--- src/rtl/booth_pkg.sv ---
// booth_pkg: definitions shared by the Booth multiplier dispatcher and its benches.
//   MODE_*      : sign-mode encodings (bit1 = multiplicand signed, bit0 = multiplier signed)
//   MUL_W       : operand width assumed by the reference model
//   ref_product : reference product with the sign handling of booth_radix8_multiplier
`timescale 1ns/1ps
package booth_pkg;

    localparam logic [1:0] MODE_UU = 2'b00;
    localparam logic [1:0] MODE_US = 2'b01;
    localparam logic [1:0] MODE_SU = 2'b10;
    localparam logic [1:0] MODE_SS = 2'b11;

    localparam int MUL_W = 16;

    // Both operands are extended to the product width according to their sign
    // flag. The low 2*MUL_W bits of that product are the exact signed, unsigned
    // or mixed-sign result.
    function automatic logic [2*MUL_W-1:0] ref_product(
        input logic [MUL_W-1:0] a,
        input logic [MUL_W-1:0] b,
        input logic [1:0]       mode
    );
        logic [2*MUL_W-1:0] ea;
        logic [2*MUL_W-1:0] eb;
        ea = mode[1] ? {{MUL_W{a[MUL_W-1]}}, a} : {{MUL_W{1'b0}}, a};
        eb = mode[0] ? {{MUL_W{b[MUL_W-1]}}, b} : {{MUL_W{1'b0}}, b};
        return ea * eb;
    endfunction

endpackage

--- src/rtl/booth_mul_dispatcher_sync_fifo.sv ---
// sync_fifo: show-ahead synchronous FIFO with a synchronous active-low reset.
//   clk, rst_n       : clock and reset
//   push, wr_data    : write request and data (ignored when full unless popping too)
//   pop              : consume the head entry (ignored when empty)
//   rd_data          : head entry, valid whenever empty is low
//   full, empty      : occupancy flags
//   count            : number of stored entries (0..DEPTH)
`timescale 1ns/1ps
module sync_fifo #(
    parameter int DW    = 8,
    parameter int DEPTH = 8
) (
    input  logic                   clk,
    input  logic                   rst_n,
    input  logic                   push,
    input  logic [DW-1:0]          wr_data,
    input  logic                   pop,
    output logic [DW-1:0]          rd_data,
    output logic                   full,
    output logic                   empty,
    output logic [$clog2(DEPTH):0] count
);
    localparam int AW = $clog2(DEPTH);
    localparam logic [AW:0] FULL_CNT = (AW+1)'(DEPTH);

    logic [DW-1:0] r_mem [DEPTH];
    logic [AW-1:0] r_wr_ptr;
    logic [AW-1:0] r_rd_ptr;
    logic [AW:0]   r_count;

    logic w_push_ok;
    logic w_pop_ok;

    assign empty   = (r_count == '0);
    assign full    = (r_count == FULL_CNT);
    assign count   = r_count;
    assign rd_data = r_mem[r_rd_ptr];

    // A push into a full FIFO is accepted only when the head is leaving in the
    // same cycle; the write then lands in the slot the head just vacated.
    assign w_pop_ok  = pop && !empty;
    assign w_push_ok = push && (!full || w_pop_ok);

    always_ff @(posedge clk) begin
        if (w_push_ok) begin
            r_mem[r_wr_ptr] <= wr_data;
        end
    end

    // DEPTH is a power of two, so pointers wrap by natural overflow.
    always_ff @(posedge clk) begin
        if (!rst_n) begin
            r_wr_ptr <= '0;
            r_rd_ptr <= '0;
            r_count  <= '0;
        end else begin
            if (w_push_ok) begin
                r_wr_ptr <= r_wr_ptr + 1'b1;
            end
            if (w_pop_ok) begin
                r_rd_ptr <= r_rd_ptr + 1'b1;
            end
            r_count <= r_count + {{AW{1'b0}}, w_push_ok} - {{AW{1'b0}}, w_pop_ok};
        end
    end

    always_ff @(posedge clk) begin
        if (rst_n) begin
            assert (!(push && full && !pop))
                else $error("sync_fifo: push while full without pop");
        end
    end

endmodule

--- src/rtl/booth_mul_dispatcher.sv ---
// booth_mul_dispatcher: issues tagged multiply requests to a non-stallable
// multiplier (start/busy/done) and returns products in acceptance order.
//   clk, rst_n                     : clock, synchronous active-low reset
//   in_valid/in_ready, in_a, in_b,
//   in_mode, in_tag                : request channel
//   out_valid/out_ready,
//   out_product, out_tag           : result channel with full backpressure
//   mul_start, mul_multiplicand,
//   mul_multiplier, mul_sign_mode  : multiplier command side
//   mul_product, mul_done, mul_busy: multiplier response side
//   inflight                       : tags issued but not yet completed
//   err_orphan                     : sticky flag, done seen with nothing outstanding
`timescale 1ns/1ps
module booth_mul_dispatcher
    import booth_pkg::*;
#(
    parameter int WIDTH = 16,
    parameter int TAG_W = 4,
    parameter int DEPTH = 8
) (
    input  logic                     clk,
    input  logic                     rst_n,
    input  logic                     in_valid,
    output logic                     in_ready,
    input  logic [WIDTH-1:0]         in_a,
    input  logic [WIDTH-1:0]         in_b,
    input  logic [1:0]               in_mode,
    input  logic [TAG_W-1:0]         in_tag,
    output logic                     out_valid,
    input  logic                     out_ready,
    output logic [2*WIDTH-1:0]       out_product,
    output logic [TAG_W-1:0]         out_tag,
    output logic                     mul_start,
    output logic [WIDTH-1:0]         mul_multiplicand,
    output logic [WIDTH-1:0]         mul_multiplier,
    output logic [1:0]               mul_sign_mode,
    input  logic [2*WIDTH-1:0]       mul_product,
    input  logic                     mul_done,
    input  logic                     mul_busy,
    output logic [$clog2(DEPTH):0]   inflight,
    output logic                     err_orphan
);
    localparam int CW   = $clog2(DEPTH) + 1;
    localparam int RDW  = 2*WIDTH + TAG_W;
    localparam logic [CW:0] CREDITS = (CW+1)'(DEPTH);

    logic [CW-1:0]    w_tag_count;
    logic [CW-1:0]    w_res_count;
    logic [CW:0]      w_outstanding;
    logic             w_tag_empty;
    logic             w_tag_full;
    logic             w_res_empty;
    logic             w_res_full;
    logic [TAG_W-1:0] w_tag_head;
    logic [RDW-1:0]   w_res_head;
    logic             w_tag_push;
    logic             w_tag_pop;
    logic             w_res_push;
    logic             w_res_pop;
    logic             r_err_orphan;

    // Every issued op will eventually need a result slot, so tags in flight and
    // buffered results share one credit pool. This is what keeps the result
    // FIFO from overflowing when the multiplier cannot be stalled.
    assign w_outstanding = {1'b0, w_tag_count} + {1'b0, w_res_count};
    assign in_ready      = rst_n && !mul_busy && (w_outstanding < CREDITS);

    assign mul_start        = in_valid && in_ready;
    assign mul_multiplicand = in_a;
    assign mul_multiplier   = in_b;
    assign mul_sign_mode    = in_mode;

    assign w_tag_push = mul_start;
    // A done with no tag outstanding is an orphan; it never bypasses a tag
    // being pushed in the same cycle.
    assign w_tag_pop  = mul_done && !w_tag_empty;
    assign w_res_push = w_tag_pop;
    assign w_res_pop  = out_valid && out_ready;

    sync_fifo #(
        .DW    (TAG_W),
        .DEPTH (DEPTH)
    ) u_tag_fifo (
        .clk     (clk),
        .rst_n   (rst_n),
        .push    (w_tag_push),
        .wr_data (in_tag),
        .pop     (w_tag_pop),
        .rd_data (w_tag_head),
        .full    (w_tag_full),
        .empty   (w_tag_empty),
        .count   (w_tag_count)
    );

    sync_fifo #(
        .DW    (RDW),
        .DEPTH (DEPTH)
    ) u_res_fifo (
        .clk     (clk),
        .rst_n   (rst_n),
        .push    (w_res_push),
        .wr_data ({mul_product, w_tag_head}),
        .pop     (w_res_pop),
        .rd_data (w_res_head),
        .full    (w_res_full),
        .empty   (w_res_empty),
        .count   (w_res_count)
    );

    assign out_valid   = !w_res_empty;
    assign out_product = w_res_head[RDW-1:TAG_W];
    assign out_tag     = w_res_head[TAG_W-1:0];
    assign inflight    = w_tag_count;
    assign err_orphan  = r_err_orphan;

    always_ff @(posedge clk) begin
        if (!rst_n) begin
            r_err_orphan <= 1'b0;
        end else if (mul_done && w_tag_empty) begin
            r_err_orphan <= 1'b1;
        end
    end

    always_ff @(posedge clk) begin
        if (rst_n) begin
            assert (!(w_res_push && w_res_full && !w_res_pop))
                else $error("booth_mul_dispatcher: result FIFO overflow");
            assert (!(w_tag_push && w_tag_full && !w_tag_pop))
                else $error("booth_mul_dispatcher: tag FIFO overflow");
        end
    end

endmodule

--- config.mk ---
export PLATFORM = ihp-sg13g2
export DESIGN_NAME = booth_mul_dispatcher
export DESIGN_NICKNAME = d
export VERILOG_FILES = /design/src/rtl/booth_pkg.sv /design/src/rtl/booth_mul_dispatcher_sync_fifo.sv /design/src/rtl/booth_mul_dispatcher.sv
export SDC_FILE = /design/constraint.sdc
export NUM_CORES = 1
export LEC_CHECK = 0
export BUFFER_PORTS_ARGS = -buffer_cell sg13g2_buf_2
export CORE_ASPECT_RATIO = 1.2
export CORE_UTILIZATION = 64
export DETAILED_ROUTE_END_ITERATION = 7
export GPL_TIMING_DRIVEN = 0
export PLACE_DENSITY_LB_ADDON = 0.15
export SYNTH_ARGS = -nofsm -noshare
export SYNTH_HDL_FRONTEND = slang
export SYNTH_SLANG_ARGS = --single-unit
--- constraint.sdc ---
create_clock -name clk -period 2 [get_ports clk]
set_clock_uncertainty 0.05 [all_clocks]
set_input_delay 0 -clock clk [delete_from_list [all_inputs] [get_ports clk]]
set_output_delay 0 -clock clk [all_outputs]
set_load 0.005 [all_outputs]
==> run metrics, run 1 <==
status completed; share of cells above drive strength 1 approximately 13%; most frequent cells in the layout dfrbpq_1 (347), tiehi (347), mux2_1 (324); Worst Path Arrival slightly above 2 ns; Leak about 0.89 uW; max incr delay on CP 0.26 ns; Layout area overhead 22.9%; non-filler cells in the finished layout between 1,500 and 2,000; ant diodes 0; vias after detailed routing approximately 9,900; Crit Path Max Fanout 8; worst relative slew slack between 80% and 90%; syn avg cell area approximately 27 um2; post-synthesis instance total 1,121; Seq cells post-synth 347; CP Cell Sequence buf_16 -> buf_1 -> nor4_2 -> nor2_2 -> buf_1 -> nand4_1 -> buf_2 -> buf_8 -> buf_1 -> mux2_1; slowest cell on the critical path buf_1; Max Cap Violations 0; htree depth 3; final net count around 1,800; drt drc 0; largest net degree at the start of global routing 9; post-route minimum period around 1.9 ns; Die Area around 64,000 um2; Buf+Inv Stages, Crit Path 6; Clock Pin Slew Worst Setup and Hold Paths ~0.030 ns; Tap Cells 0; cell area after synthesis 30,100 um2; first-pass GRT wire length around 80 mm; post-synth cell types 35; Slew Viols, Final 0; vias in the first global route approximately 11,000; dpl ws -0.159 ns; die height about 270 um; GR Util All Layers a little over a tenth; num rows a little over 60; area post-placement roughly 34,000 um2; Clock Latency Late Sink 0.32 ns; crit start category flip-flop; largest cells by area after synthesis dfrbpq_1 (56%), mux2_1 (20%), mux4_1 (10%); Pre-antenna DRT Iters 4; CP required roughly 2.1 ns; initial DRC count 459; yosys warns 1; Final Hold Fails 0; Synth Flop Type dfrbpq_1; maximum buffer depth of the clock tree 3; Initial Util 65.0%; final worst-path cycle share between 90% and 100%; Placed Instances 1,612; Peak VDD IR roughly 7.4 mV; Final Worst Setup Slack approximately 0.12 ns; worst hold path type input pin to flip-flop; flop2flop setup slack 0.12 ns; setup violators final 0; max-fanout violation count 0; RSZ-0062 raised after global routing false; Core Box Area approximately 46,000 um2; # fillers approximately 1,600; Via density around 5.8; Crit. End Element flip-flop; final antenna-violating net count 0; GPL Wtd Cong roughly 0.62; Final Cell Area 37,000 um2; dpl hpwl 38.5 mm; total CTS buffers 53; f_max ~530 MHz; Port Buffers a little over 80; crit-path most repeated cell buf_1; area share of the largest cell type after synthesis between 50% and 60%; total grt overflow 0; initial antenna violation count 0; Root Driver buf_8; die width 233 um; worst slew pin tran ~0.4 ns; IO Pins 154; sequential share of the synthesized area between 50 and 60%; routed len/inst 30.5 um; cell family with most CP delay buffers and inverters; CTS tree built; Crit Path Class flip-flop to flip-flop; largest area contributor in the netlist dfrbpq_1; cell area power density ~470 nW/um2; DRT Wirelength 52.4 mm; clk sinks roughly 350
-- state kept, by name, summed over array words and instances, names as in the netlist, named ones only --
signal / count
u_tag_fifo.r_mem: 32
u_tag_fifo.r_rd_ptr: 3
u_res_fifo.r_rd_ptr: 3
u_res_fifo.r_wr_ptr: 3
err_orphan: 1
u_res_fifo.r_mem: 288
u_tag_fifo.r_wr_ptr: 3
u_res_fifo.count: 4
u_tag_fifo.count: 4
-- routing by layer --
metal	GRT usage, %	wire [um]
Metal2	29.0	30200
Metal3	15.9	21400
Metal4	0	804
Metal5	0	0
-- what timing repair did --
item	4_1_cts	5_1_grt
setup endpoints to repair	107	196
gates resized for setup	16	4
hold endpoints to repair	301	0
setup buffers	1	2
pin swaps	2	3
hold buffers	42	0
-- power by group --
part           internal, uW  switching, uW
clock                  3870           1980
sequential             9900            126
combinational           800            590
-- final timing paths --
path,end,from,depth (start not counted)
worst max-delay path,u_res_fifo.r_mem[0][19],u_tag_fifo.count[2],10
worst min-delay path,u_tag_fifo.count[0],mul_busy,6
worst max register to register,u_res_fifo.r_mem[0][19],u_tag_fifo.count[2],10
worst min register to register,u_res_fifo.r_mem[1][1],u_res_fifo.r_mem[1][1],2
-- tightest hold or removal path, cell delays in order --
cell and delay, ns:
buf_2 0.05, nor2b_1 0.04, nand3_1 0.06, a21oi_2 0.08, a221oi_1 0.12, nor3_1 0.04
-- synth_stat cells (3+ instances only) --
cell and count:
dfrbpq_1 347, mux2_1 324, buf_1 94, mux4_1 80
nand2_1 44, o21ai_1 41, nor2_1 25, buf_8 23
buf_16 17, buf_2 16, a21oi_1 13, nand3_1 12
nand4_1 10, nor2b_1 10, nor3_1 7, a221oi_1 6
buf_4 6, inv_1 6, nand2b_1 6, xor2_1 6
xnor2_1 5, and2_1 4, nand3b_1 3
-- through the flow --
stage / setup TNS [ns] / util [%] / hold slack [ns] / power (uW)
2_1_floorplan: 0 / - / 0.00346 / 11000
3_3_place_gp: 0 / 72.0 / 0.0665 / 11400
3_5_place_dp: -5.56 / 73.0 / 0.0666 / 11400
4_1_cts: 0 / 79.8 / 0.0393 / 17300
5_1_grt: 0 / 79.9 / 0.0705 / 17700
6_report: 0 / 79.9 / 0.0620 / 17300
-- logic make-up after synthesis --
group                     after synthesis  synth area share [%]
and+or+nand+nor                       133                  3.83
other                                   1                0.0241
buffers and inverters                 163                  7.53
AOI/OAI and AO/OA                      62                  2.01
xor gates and xnor gates               11                 0.530
DFF                                   347                  56.4
muxes                                 404                  29.6
-- area by class of cell --
class                           count  area [um2]  area share, %
Buffer                            156        2230           6.02
Clock buffer                       58        2430           6.58
Inverter                            7        39.9          0.108
Multi-Input combinational cell    610       10800           29.3
Sequential cell                   347       17000           45.9
Tie cell                          347        2520           6.80
Timing Repair Buffer              190        1950           5.26
Note: power is estimated with default switching activity, not from simulation.
==> run 2, diff against run 1 <==
clock period = 2.2 ns   (was 2 ns; I/O delays follow)
==> run 2 against run 1 <==
Net effect: sequential power decreased by 9%; first-iteration DRC count decreased by 4.1%; count of clock-buffer cells in the layout unchanged; worst hold slack got worse by 0.0060 ns; total power decreased by 9.1%; global-route usage about the same; sequential share of layout area about the same; flip-flop and latch count unchanged; clock power decreased by 9.1%; non-clock buffer count decreased by 3; design area about the same.
==> run metrics, run 2 (synthesis results as in run 1) <==
initial antenna violation count 0 (unchanged); CP required 2.35 ns (+0.21 ns); Max Cap Violations 0 (unchanged); max-fanout violation count 0 (unchanged); total CTS buffers 53 (unchanged); GR Util All Layers 10.9% (about the same); RSZ-0062 raised after global routing false; drt drc 0 (unchanged); Initial Util 65.0% (unchanged); num rows 62 (unchanged); Crit Path Class flip-flop to flip-flop; setup violators final 0 (unchanged); Top reg by flops u_res_fifo.r_mem; Layout area overhead 22.8% (about the same); vias in the first global route 10,900 (+0.091%); number of flip-flops in the largest register 288 (unchanged); post-CTS setup buffer count 0 (-1); final net count 1,785 (-0.17%); cell area power density 424 nW/um2 (-9.0%); ant diodes 0 (unchanged); post-route minimum period 2.02 ns (+0.138 ns); die height 273 um (unchanged); final antenna-violating net count 0 (unchanged); DRT Wirelength 52.4 mm (about the same); Crit. End Element flip-flop; most frequent cells in the layout dfrbpq_1 (347), tiehi (347), mux2_1 (324); Core Box Area 46,300 um2 (unchanged); dpl hpwl 38.5 mm (unchanged); f_max 496 MHz (-6.8%); non-filler cells in the finished layout 1,712 (-0.17%); routed wl Metal4 595 um (-26%); Leak 0.896 uW (+0.15%); vias after detailed routing 9,970 (+0.40%); maximum buffer depth of the clock tree 3 (unchanged); htree depth 3 (unchanged); first-pass GRT wire length 80.8 mm (about the same); Top Registers u_res_fifo.r_mem: 288 flops, u_tag_fifo.r_mem: 32 flops; worst slew pin tran 0.394 ns (-0.00373 ns); largest net degree at the start of global routing 9 (unchanged); worst hold path type input pin to flip-flop; final worst-path cycle share 91.7% (-2.3 points); worst relative slew slack 84.3% (+0.15 points); Crit Path Max Fanout 8 (unchanged); die width 233 um (unchanged); Pre-antenna DRT Iters 4 (unchanged); Clock Pin Slew Worst Setup and Hold Paths 0.03 ns (about the same); CTS tree built; Tap Cells 0 (unchanged); Via density 5.82 (+0.58%); max layer used Metal5; Port Buffers 83 (unchanged); Slew Viols, Final 0 (unchanged); clk sinks 347 (unchanged); Root Driver buf_8; initial DRC count 440 (-4.1%); final setup TNS 0 ns (unchanged); Die Area 63,500 um2 (unchanged); GPL Wtd Cong 0.620 (unchanged); Worst Path Arrival 2.17 ns (+0.15 ns); Peak VDD IR 6.74 mV (-8.8%); total grt overflow 0 (unchanged); Final Hold Fails 0 (unchanged); IO Pins 154 (unchanged); Placed Instances 1,612 (unchanged); Clock Latency Late Sink 0.32 ns (about the same); routed len/inst 30.6 um (+0.13%); Metal3 Routed Length 21.4 mm (about the same); crit start category flip-flop; Metal2 wire length 30.4 mm (+0.58%); status completed; share of cells above drive strength 1 13.2% (-0.21 points)
==> run 2: changes by cell type in the layout (fill, tap and decap cells not counted), sizes merged <==
cell / change
buf: -3
==> run 2: path summary, 6_finish.rpt <==
| check | cells after the start | startpoint | slack, ns | endpoint |
|---|---|---|---|---|
| max reg2reg | 11 | u_tag_fifo.count[2] | 0.18 | u_res_fifo.r_mem[2][6] |
| max | 11 | u_tag_fifo.count[2] | 0.18 | u_res_fifo.r_mem[2][6] |
| min | 6 | mul_busy | 0.06 | u_tag_fifo.count[0] |
| min reg2reg | 2 | u_res_fifo.r_mem[1][1] | 0.23 | u_res_fifo.r_mem[1][1] |
==> run 2: stage by stage <==
step / setup slack, ns / hold slack (ns) / util (%) / instance area [um2] / power, uW
6_report: 0.182 / 0.0560 / 79.8 / 37000 / 15700
5_1_grt: 0.0424 / 0.0705 / 79.8 / 37000 / 16100
4_1_cts: 0.0105 / 0.0393 / 79.7 / 37000 / 15700
3_5_place_dp: 0.0410 / 0.0666 / 73.0 / 33800 / 10400
3_3_place_gp: 0.801 / 0.0665 / 72.0 / 33400 / 10300
2_1_floorplan: 0.931 / 0.00346 / - / 32600 / 9960
==> run 2: critical path, stage by stage, from the launching register on <==
cell and delay (ns):
dfrbpq_1 0.23, buf_16 0.10, buf_1 0.15, nor4_2 0.11, nor2_2 0.16, buf_8 0.12, buf_1 0.17, nand4_1 0.23
buf_8 0.16, buf_16 0.08, buf_2 0.17, mux2_1 0.17
==> run 2: routing by layer <==
metal | up-vias | global-route usage [%]
Metal1 | 5218 | -
Metal2 | 4630 | 29.1
Metal3 | 120 | 15.9
Metal4 | 2 | 0
Metal5 | - | 0
==> run 2: final cells by class <==
class                      instances  area, um2
multi-input combinational        610      10800
sequential                       347      17000
inverter                           7       39.9
buffer                           156       2230
tie                              347       2520
clock buffer                      58       2430
timing repair buffer             187       1920
fill                            1584       9370
==> run 2: where the power goes <==
group          switching, uW  internal (uW)  total, uW
Combinational            534            727       1260
Sequential               115           9000       9120
Clock                   1800           3520       5320
==> run 2: what timing repair did <==
item | in CTS | in global routing
setup endpoints to repair | 0 | 83
endpoints found under the hold margin | 301 | 0
resized for setup | 0 | 16
hold buffers | 42 | 0
==> run 3, diff against run 2 <==
BUFFER_PORTS_ARGS = unset   (was -buffer_cell sg13g2_buf_2)
CORE_UTILIZATION = 65   (was 64)
DONT_BUFFER_PORTS = 1   (was unset)
==> run 3 against run 2 <==
Net effect: clock power is essentially flat; sequential power barely moved; total power down 0.97%; register-to-register slack lost 0.06 ns; die area down 1.3%; core utilization down 0.86 points; sequential share of layout area up 0.96 points; first-iteration DRC count down 19%; non-clock buffer count fell by 83; setup slack worse by 0.056 ns; fmax decreased by 2.7%; critical endpoint is now u_tag_fifo.count[2].
==> run metrics, run 3 (synthesis results as in run 1) <==
Crit Path Max Fanout 8 (unchanged); total CTS buffers 53 (unchanged); Final Hold Fails 0 (unchanged); max incr delay on CP 0.46 ns (+0.23 ns); dpl hpwl 36.9 mm (-4.0%); worst hold path type input pin to output port; Core Box Area 45,900 um2 (-0.97%); Peak VDD IR 8.21 mV (+22%); die height 271 um (-0.67%); most frequent cells in the layout dfrbpq_1 (347), tiehi (347), mux2_1 (324); total grt overflow 0 (unchanged); Max Cap Violations 0 (unchanged); Port Buffers 0 (-100%); reg2reg path depth 9 (-2); num rows 62 (unchanged); Die Area 62,700 um2 (-1.3%); setup violators final 0 (unchanged); Crit. End Element flip-flop; Root Driver buf_8; htree depth 3 (unchanged); final antenna-violating net count 0 (unchanged); max-fanout violation count 0 (unchanged); Layout area overhead 20.3%; initial DRC count 356 (-19%); Top Registers u_res_fifo.r_mem: 288 flops, u_tag_fifo.r_mem: 32 flops; Slew Viols, Final 0 (unchanged); DRT Wirelength 50.6 mm (-3.4%); Final Cell Area 36,200 um2 (-2.0%); Crit Path Class flip-flop to flip-flop; ant diodes 0 (unchanged); drt drc 0 (unchanged); crit-path most repeated cell dlygate4sd3_1; f_max 482 MHz (-2.7%); number of flip-flops in the largest register 288 (unchanged); worst relative slew slack 80.7% (-3.6 points); Placed Instances 1,528 (-5.2%); Leak 0.909 uW (+1.5%); FF/Latch Area 17,000 um2 (unchanged); vias after detailed routing 9,552 (-4.2%); first-pass GRT wire length 77.1 mm (-4.5%); share of cells above drive strength 1 8.41% (-4.8 points); Worst Path Arrival 2.21 ns (+0.04 ns); Critical R2R Launch u_tag_fifo.count[2]; GPL Wtd Cong 0.637 (+2.7%); crit start category flip-flop; die width 232 um (-0.66%); flop2flop setup slack 0.13 ns (-0.06 ns); initial antenna violation count 0 (unchanged); # fillers 1,567 (-1.1%); largest net degree at the start of global routing 10 (+1); Clock Latency Late Sink 0.32 ns (about the same); Critical Path Source u_tag_fifo.count[2]; clk sinks 347 (unchanged); worst slew pin tran 0.483 ns (+0.0892 ns); critical path endpoint u_tag_fifo.count[2]; CP required 2.33 ns (-0.02 ns); IO Pins 154 (unchanged); GR Util All Layers 10.5% (-0.35 points); RSZ-0062 raised after global routing false; area of the multi-input gates 10,800 um2 (unchanged); vias in the first global route 10,500 (-4.4%); Pre-antenna DRT Iters 4 (unchanged); routed len/inst 31.1 um (+1.6%); slowest cell on the critical path dlygate4sd3_1; post-route minimum period 2.07 ns (+0.0563 ns); final net count 1,702 (-4.6%); Via density 5.86 (+0.69%); Initial Util 65.6% (+0.64 points); CTS tree built; CP Cell Sequence buf_16 -> buf_1 -> nand2_1 -> nand4_1 -> dlygate4sd3_1 -> a221oi_1 -> dlygate4sd3_1 -> o21ai_1 -> nor3_1; maximum buffer depth of the clock tree 3 (unchanged); non-filler cells in the finished layout 1,629 (-4.8%); area post-placement 33,100 um2 (-2.2%); Tap Cells 0 (unchanged); Top reg by flops u_res_fifo.r_mem; worst r2r dst u_tag_fifo.count[2]; cell area power density 429 nW/um2 (+1.1%); final setup TNS 0 ns (unchanged); status completed; Clock Pin Slew Worst Setup and Hold Paths 0.03 ns (about the same); final worst-path cycle share 94.3% (+2.6 points)
## run 3: changes by cell type in the layout (fill, tap and decap cells not counted), sizes merged
cell / delta
dlygate4sd3: +1
buf: -84
## run 3: power breakdown
group	total, uW	switching, uW	internal, uW
registers	9120	118	9000
logic	1090	495	595
clock network	5330	1820	3520
## run 3: worst min path at each step
stage / start / to / slack [ns] / cells past startpoint
5_1_grt: in_b[4] / mul_multiplier[4] / 0.01 / 1
6_report: in_b[4] / mul_multiplier[4] / 0.01 / 1
4_1_cts: mul_busy / u_tag_fifo.count[2] / 0.002 / 5
3_3_place_gp: in_b[11] / mul_multiplier[11] / 0.01 / 1
3_5_place_dp: in_b[4] / mul_multiplier[4] / 0.01 / 1
2_1_floorplan: in_a[0] / mul_multiplicand[0] / 0.003 / 1
## run 3: cell type report
type | count | share of cell area [%]
Buffer | 156 | 6.15
Multi-Input combinational cell | 610 | 29.9
Clock buffer | 58 | 6.72
Inverter | 7 | 0.110
Tie cell | 347 | 6.95
Timing Repair Buffer | 104 | 3.21
Sequential cell | 347 | 46.9
## run 3: critical path, delay by kind of cell (launching register included)
family / cells / cell delay, ns
buf+inv: 4 / 1.15
simple gates: 3 / 0.34
flops: 1 / 0.23
compound gates: 2 / 0.18
## run 3: routing by layer
metal   vias to the layer above  GRT usage [%]  wire (um)
Metal1                     5037              -          -
Metal2                     4431           27.8      28900
Metal4                        0          0.112        540
Metal3                       84           15.6      21100
Metal5                        -              0          0
## run 3: repair_timing
action	in CTS	in global routing
gates resized for setup	0	10
endpoints found under the hold margin	307	0
setup endpoints to repair	0	59
hold buffers	43	0
setup buffers	0	0
## run 3: stage by stage
step | worst slack [ns] | hold WS [ns] | total power (uW) | utilization [%]
3_3_place_gp | 0.778 | 0.0146 | 10200 | 71.1
4_1_cts | 0.0381 | 0.00153 | 15600 | 78.9
2_1_floorplan | 0.931 | 0.00346 | 9960 | -
3_5_place_dp | 0.0619 | 0.0130 | 10200 | 72.1
5_1_grt | 0.0140 | 0.0142 | 15900 | 78.9
6_report | 0.126 | 0.0106 | 15500 | 78.9
